### src/rtl/alu_issue_queue.sv
// In-order ALU issue queue: buffers ROB issue packets in a FIFO and presents one
// per cycle to the ALU. Optional macro ALU_IQ_BYPASS_EN: empty-queue bypass to the output.
package alu_iq_pkg;
    typedef struct packed {
        logic        valid;
        logic [3:0]  opcode;
        logic [5:0]  dest_reg_phys;
        logic [4:0]  rob_tag;
        logic [31:0] src_a;
        logic [31:0] src_b;
    } rob_issue;
endpackage

module alu_issue_queue
    import alu_iq_pkg::*;
#(
    parameter int DEPTH = 4
) (
    input  logic                       clk_in,
    input  logic                       rst_in,
    input  logic                       flush_in,
    input  rob_issue                   rob_insn_in,
    output logic                       in_ready_out,
    input  logic                       alu_ready_in,
    output rob_issue                   alu_insn_out,
    output logic [$clog2(DEPTH+1)-1:0] count_out
);
    localparam int PW = (DEPTH > 1) ? $clog2(DEPTH) : 1;
    localparam int CW = $clog2(DEPTH + 1);

    rob_issue        mem [DEPTH];
    logic [PW-1:0]   head;
    logic [PW-1:0]   tail;
    logic [CW-1:0]   count;
    logic            enq;
    logic            pop;
    logic            byp;
    logic            wr;
    rob_issue        issue_pkt;

    // Readiness depends only on the registered count, so a pop never frees a slot early.
    assign in_ready_out = ~rst_in & (count < CW'(DEPTH));
    assign enq          = rob_insn_in.valid & in_ready_out & ~flush_in;
    assign pop          = ~flush_in & alu_ready_in & (count != '0);
`ifdef ALU_IQ_BYPASS_EN
    assign byp          = ~flush_in & enq & alu_ready_in & (count == '0);
`else
    assign byp          = 1'b0;
`endif
    assign wr           = enq & ~byp;
    assign count_out    = count;

    always_comb begin
        issue_pkt       = byp ? rob_insn_in : mem[head];
        issue_pkt.valid = 1'b1;
    end

    always_ff @(posedge clk_in) begin
        if (wr) begin
            mem[tail] <= rob_insn_in;
        end
    end

    always_ff @(posedge clk_in or posedge rst_in) begin
        if (rst_in) begin
            head         <= '0;
            tail         <= '0;
            count        <= '0;
            alu_insn_out <= '0;
        end else if (flush_in) begin
            head               <= '0;
            tail               <= '0;
            count              <= '0;
            alu_insn_out.valid <= 1'b0;
        end else begin
            if (wr) begin
                tail <= tail + PW'(1);
            end
            if (pop) begin
                head <= head + PW'(1);
            end
            // Payload is only meaningful while valid, so it is left stale otherwise.
            if (pop || byp) begin
                alu_insn_out <= issue_pkt;
            end else begin
                alu_insn_out.valid <= 1'b0;
            end
            count <= count + CW'(wr) - CW'(pop);
        end
    end
endmodule

### config.mk
export PLATFORM = ihp-sg13g2
export DESIGN_NAME = alu_issue_queue
export DESIGN_NICKNAME = d
export VERILOG_FILES = /design/src/rtl/alu_issue_queue.sv
export SDC_FILE = /design/constraint.sdc
export NUM_CORES = 1
export LEC_CHECK = 0
export BUFFER_PORTS_ARGS = -buffer_cell sg13g2_buf_2
export CORE_MARGIN = 24
export CORE_UTILIZATION = 45
export CTS_BUF_LIST = sg13g2_buf_4
export DETAILED_ROUTE_END_ITERATION = 12
export PLACE_DENSITY_LB_ADDON = 0.12
export SLEW_MARGIN = 10
export SYNTH_ARGS = -nofsm -noshare
export SYNTH_HDL_FRONTEND = slang
export SYNTH_SLANG_ARGS = --single-unit
### constraint.sdc
create_clock -name clk_in -period 3.65 [get_ports clk_in]
set_input_delay 0.9125 -clock clk_in [delete_from_list [all_inputs] [get_ports clk_in]]
set_output_delay 0.9125 -clock clk_in [all_outputs]
set_load 0.02 [all_outputs]
==> results of run 1 <==
[Yosys cell counts]
cell type  number
nor3_1          1
inv_1           3
buf_2          25
mux4_1         79
nor2_1          7
dfrbpq_1      403
tiehi           1
nor2b_1         2
xnor2_1         2
a21o_1          1
nand3b_1        1
or4_1           2
buf_16          2
buf_4          21
nand2_1         1
a21oi_1         1
xor2_1          3
a221oi_1        1
o21ai_1         1
nand4_1         2
nand3_1         2
and2_1          2
nand2_2         1
buf_8           2
nor2_2          1
buf_1          17
nand2b_1        2
mux2_1        396
a22oi_1         1
[power by group]
part	switching (uW)	total [uW]	internal [uW]
Sequential	350	7700	7350
Combinational	749	1780	1030
Clock	1090	2110	1010
Total	2190	11600	9400
[per-layer routing]
layer   part of all wire  vias to the layer above  wire [um]
Metal1                 -                     5048          -
Metal2              0.52                     4209      27900
Metal3              0.48                        6      25700
Metal5                 0                        -          0
Metal4           0.00045                        0         24
[area by class of cell]
type                    instances  area, um2
clock buffers                  97       1410
clock inverters                42        245
fillers                      3475      30800
inverters                       3       16.3
multi-input cells             509      10500
flip-flops and latches        403      19700
tie cells                     316       2290
repair buffers                279       2390
[final timing paths]
check | start | end | slack, ns
setup / recovery | rst_in | in_ready_out | 1.52
hold / removal | alu_insn_out[24] | alu_insn_out[24] | 0.32
setup reg to reg | count_out[2] | mem[3][41] | 1.86
hold reg to reg | alu_insn_out[24] | alu_insn_out[24] | 0.32
max in group asynchronous | rst_in | alu_insn_out[54] | 2.08
min in group asynchronous | rst_in | alu_insn_out[20] | 1.02
[worst max-delay path: stages]
cell and delay (ns):
buf_2 0.06, nor2_2 0.10, buf_2 0.14
[sequential cells by signal, indices dropped and copies added (netlist names)]
| signal | flops |
|---|---|
| mem | 316 |
| alu_insn_out | 80 |
| count_out | 3 |
| head | 2 |
| tail | 2 |
[metrics by stage]
step | setup WS (ns) | power (uW) | cell area [um2] | cells | utilization
after floorplan | 1.02 | 8900 | 33400 | 1298 | -
after global placement | 1.15 | 9580 | 35000 | 1510 | 0.518
after detailed placement | 1.10 | 9610 | 35000 | 1510 | 0.518
after CTS | 1.52 | 11700 | 36600 | 1649 | 0.543
after global routing | 1.50 | 12100 | 36600 | 1649 | 0.543
final | 1.52 | 11600 | 36600 | 1649 | 0.543
[cell usage in the layout, fill, tap and decap left out, types with 2 or more instances in the layout]
master / n
inv_1: 38
nand2b_1: 2
xor2_1: 3
buf_4: 99
nand3_1: 2
tiehi: 316
inv_2: 6
mux2_1: 396
buf_1: 102
nand4_1: 2
buf_2: 173
nor2b_1: 2
mux4_1: 79
or4_1: 2
dfrbpq_1: 403
xnor2_1: 2
and2_1: 2
nor2_1: 7
buf_8: 2
[cells by family (layout without fill, tap and decap cells)]
kind of cell / after synthesis / in the layout
buffers and inverters: 70 / 421
AND/OR/NAND/NOR: 24 / 24
flip-flops: 403 / 403
multiplexers: 475 / 475
other: 1 / 316
AO/OA/AOI/OAI: 5 / 5
XOR/XNOR: 5 / 5
==> impl_metrics.env, run 1 <==
export IMPL_reg2regPathDepth=6
export IMPL_n_tap_cell=0
export IMPL_clk_latency_ns=0.46
export IMPL_power_density_mw_per_mm2=316
export IMPL_grt_max_degree=17
export IMPL_violations="fanout limit"
export IMPL_rsz0062_at_grt="no"
export IMPL_cts_buffer_depth=3
export IMPL_critPathMaxFanout=5
export IMPL_worst_ep_required_time_ns=2.74
export IMPL_synth_distinct_cells=29
export IMPL_worstMarginPinSlew_ns=0.580
export IMPL_p_leak_uw=2.15
export IMPL_numPortBuffers=167
export IMPL_maxSlewViolCount=0
export IMPL_use_metal4=0
export IMPL_cts_resized=0
export IMPL_grt_pass1_wl_mm=81.3
export IMPL_synth_area_mm2=0.0311
export IMPL_drv_fanout=1
export IMPL_overflow=0
export IMPL_cts_tree="done"
export IMPL_yosys_warnings=1
export IMPL_fmaxAchievable_mhz=470
export IMPL_numClockSinks=403
export IMPL_hold_buffers=0
export IMPL_core_mm2=0.0675
export IMPL_end_kind="output pin"
export IMPL_holdWs_ns=0.318
export IMPL_synth_seq_cells=403
export IMPL_hold_depth=1
export IMPL_yosysSeqAreaShare=0.635
export IMPL_die_h_um=311
export IMPL_drt_iter0_markers=288
export IMPL_nets=1686
export IMPL_drc=0
export IMPL_syn_to_final_growth_pct=17.8
export IMPL_fin_skew_ns=0.0144
export IMPL_routed_wl_mm=53.6
export IMPL_synthTopCellsByArea="dfrbpq_1, mux2_1, mux4_1"
export IMPL_avgSynthCellArea_um2=31.6
export IMPL_clockRootBuffer="buf_4"
export IMPL_synthSimpleGateAreaFrac=0.00723
export IMPL_synth_top_area_share=0.635
export IMPL_grtUsagemetal2=0.168
export IMPL_criticalPathCategory="primary input to output pin"
export IMPL_drive_gt1_frac=0.172
export IMPL_wire_per_inst_um=32.5
export IMPL_synth_comb_area_leader="multiplexers"
export IMPL_period_share=0.583
export IMPL_status="finished, violations left"
export IMPL_rows=68
export IMPL_cp_data_arrival_time_ns=1.21
export IMPL_grtUsageTotal=0.0726
export IMPL_period_needed_ns=2.13
export IMPL_finalSetupViolCount=0
export IMPL_ant_nets=0
export IMPL_numCtsBuffers=90
export IMPL_fp_dieW_um=311
export IMPL_top_usage_layer="Metal2"
export IMPL_dieArea_mm2=0.0967
export IMPL_syn_inst=983
export IMPL_num_vias=9263
export IMPL_n_antenna_cell=0
export IMPL_ios=168
export IMPL_synthMuxAreaShare=0.328
export IMPL_metal3_usage=0.126
export IMPL_fin_setup_tns_ns=0
export IMPL_vias_per_cell=5.62
export IMPL_vdd_drop_max_mv=3.24
export IMPL_synth_area_leader_cell="dfrbpq_1"
export IMPL_synth_xor_area_frac=0.00233
export IMPL_clk_pin_slew_ns=0.04
export IMPL_worstHoldPathType="flop to flop"
export IMPL_synth_compound_area_frac=0.00181
export IMPL_hpwl_mm=40.0
export IMPL_cts_setup_buffers=0
export IMPL_place_congestion=0.509
export IMPL_initial_core_util=0.461
export IMPL_grt_pass1_vias=10703
export IMPL_cp_start_kind="primary input"
export IMPL_htree_levels=4
export IMPL_cap_violations=0
export IMPL_slew_headroom=0.769
export IMPL_first_pass_iters=4
export IMPL_antenna_found_initial=0
export IMPL_hold_violations=0
Note: power is estimated with default switching activity, not from simulation.
==> inputs of run 2 (changes only) <==
--- a/config.mk
+++ b/config.mk
@@ -5,6 +5,7 @@
 export SDC_FILE = /design/constraint.sdc
 export NUM_CORES = 1
 export LEC_CHECK = 0
+export ABC_AREA = 1
 export BUFFER_PORTS_ARGS = -buffer_cell sg13g2_buf_2
 export CORE_MARGIN = 24
 export CORE_UTILIZATION = 45
==> constraint.sdc (replaced) <==
create_clock -name clk_in -period 2.2 [get_ports clk_in]
set_input_delay 0.55 -clock clk_in [delete_from_list [all_inputs] [get_ports clk_in]]
set_output_delay 0.55 -clock clk_in [all_outputs]
set_load 0.02 [all_outputs]
==> impl_metrics.env, run 2 <==
export IMPL_pre_cts_ws_ns=0.182
export IMPL_ios=168
export IMPL_dieArea_mm2=0.101
export IMPL_fin_skew_ns=0.0137
export IMPL_avgSynthCellArea_um2=17.7
export IMPL_hpwl_mm=46.7
export IMPL_grt_pass1_wl_mm=94.7
export IMPL_n_antenna_cell=0
export IMPL_hold_violations=0
export IMPL_fp_dieW_um=318
export IMPL_grt_pass1_vias=14402
export IMPL_ys_top_cells_by_count="o21ai_1, dfrbpq_1, nand2_1"
export IMPL_overflow=0
export IMPL_grt_max_degree=17
export IMPL_place_congestion=0.511
export IMPL_cp_start_kind="flop"
export IMPL_synth_top_area_share=0.602
export IMPL_numCtsBuffers=90
export IMPL_drt_iter0_markers=498
export IMPL_clockRootBuffer="buf_4"
export IMPL_synth_seq_cells=403
export IMPL_worst_ep_required_time_ns=2.54
export IMPL_register_area_mm2=0.0197
export IMPL_fillers=4079
export IMPL_synth_area_mm2=0.0328
export IMPL_wire_per_inst_um=23.7
export IMPL_syn_inst=1850
export IMPL_finalSetupViolCount=0
export IMPL_numPortBuffers=167
export IMPL_synthTopCellsByArea="dfrbpq_1, o21ai_1, nand2_1"
export IMPL_final_common_cell="o21ai_1"
export IMPL_num_vias=13700
export IMPL_end_kind="flop"
export IMPL_antenna_found_initial=0
export IMPL_layout_common_cells="o21ai_1, dfrbpq_1, nand2_1"
export IMPL_rsz0062_at_grt="no"
export IMPL_largest_reg_flops=316
export IMPL_slew_headroom=0.840
export IMPL_initial_core_util=0.459
export IMPL_fmaxAchievable_mhz=596
export IMPL_yosys_warnings=1
export IMPL_hold_buffers=0
export IMPL_synth_flop_cell="dfrbpq_1"
export IMPL_cts_resized=0
export IMPL_worstHoldPathType="primary input to flop"
export IMPL_violations="fanout limit"
export IMPL_cts_tree="done"
export IMPL_drive_gt1_frac=0.123
export IMPL_yosysSeqAreaShare=0.602
export IMPL_ant_nets=0
export IMPL_cts_buffer_depth=3
export IMPL_drv_fanout=1
export IMPL_p_leak_uw=2.23
export IMPL_criticalPathCategory="flop to flop"
export IMPL_grtUsageTotal=0.0777
export IMPL_synth_area_leader_cell="dfrbpq_1"
export IMPL_clk_latency_ns=0.46
export IMPL_die_h_um=318
export IMPL_drc=0
export IMPL_status="finished, violations left"
export IMPL_fin_setup_tns_ns=0
export IMPL_core_mm2=0.0714
export IMPL_regMostFlops="mem"
export IMPL_cts_setup_buffers=0
export IMPL_cp_data_arrival_time_ns=2.01
export IMPL_final_area_mm2=0.0383
export IMPL_nets=2603
export IMPL_power_density_mw_per_mm2=505
export IMPL_numClockSinks=403
export IMPL_synth_most_common_cell="o21ai_1"
export IMPL_clk_pin_slew_ns=0.04
export IMPL_period_needed_ns=1.68
export IMPL_place_area_mm2=0.0367
export IMPL_syn_to_final_growth_pct=16.8
export IMPL_maxSlewViolCount=0
export IMPL_synth_distinct_cells=19
export IMPL_rows=70
export IMPL_layout_setup_ws_ns=0.523
export IMPL_n_tap_cell=0
export IMPL_critPathMaxFanout=8
export IMPL_vdd_drop_max_mv=14.5
export IMPL_first_pass_iters=4
export IMPL_period_share=0.762
export IMPL_cap_violations=0
export IMPL_multi_input_area_mm2=0.0104
export IMPL_worstMarginPinSlew_ns=0.401
export IMPL_htree_levels=4
export IMPL_routed_wl_mm=60.8
export IMPL_vias_per_cell=5.34
## run 2: layer usage
layer	routed length, um	GRT usage	vias to the layer above
Metal1	-	-	7522
Metal2	31600	0.181	6048
Metal3	28600	0.134	130
Metal4	604	0.0000832	0
Metal5	0	0	-
## run 2: cells by family after synthesis
kind of cell | share of synthesized area
muxes | 0.0443
other | 0.000221
DFF | 0.602
AOI/OAI and AO/OA | 0.177
buffers and inverters | 0.0811
and+or+nand+nor | 0.0957
## run 2: power breakdown
part	total [uW]	switching, uW	internal (uW)
Sequential	12900	585	12300
Combinational	2930	1640	1300
Clock	3480	1800	1680
## run 2: worst max-delay path, stage by stage (launching register included)
cell      delay (ns)
dfrbpq_1        0.25
nor2_1          0.09
nand2_1         0.05
nand2_1         0.08
nor2_1          0.34
buf_1           0.28
buf_1           0.27
mux2_1          0.21
## run 2: worst paths after layout
kind,startpoint,to,slack [ns],cells after the start
setup / recovery,count_out[2],alu_insn_out[37],0.52,7
hold / removal,flush_in,head[0],0.28,2
setup reg to reg,count_out[2],alu_insn_out[37],0.52,7
hold reg to reg,mem[0][34],mem[0][34],0.29,2
max in group asynchronous,rst_in,alu_insn_out[5],1.27,4
min in group asynchronous,rst_in,alu_insn_out[23],0.41,2
## run 2: area by class of cell
| type | count | area share |
|---|---|---|
| flip-flops and latches | 403 | 0.515 |
| tie cells | 316 | 0.0598 |
| clock inverters | 41 | 0.00625 |
| inverters | 166 | 0.0237 |
| clock buffers | 97 | 0.0367 |
| repair buffers | 396 | 0.0872 |
| multi-input cells | 1146 | 0.271 |
## run 2: stage by stage
step / total power [uW] / util / hold WS, ns / std cells
detailed placement: 16100 / 0.514 / 0.281 / 2427
finish: 19400 / 0.537 / 0.282 / 2565
global placement: 16000 / 0.514 / 0.276 / 2427
floorplan: 14900 / - / 0.267 / 2165
global route: 20300 / 0.537 / 0.197 / 2565
CTS: 19500 / 0.537 / 0.245 / 2565
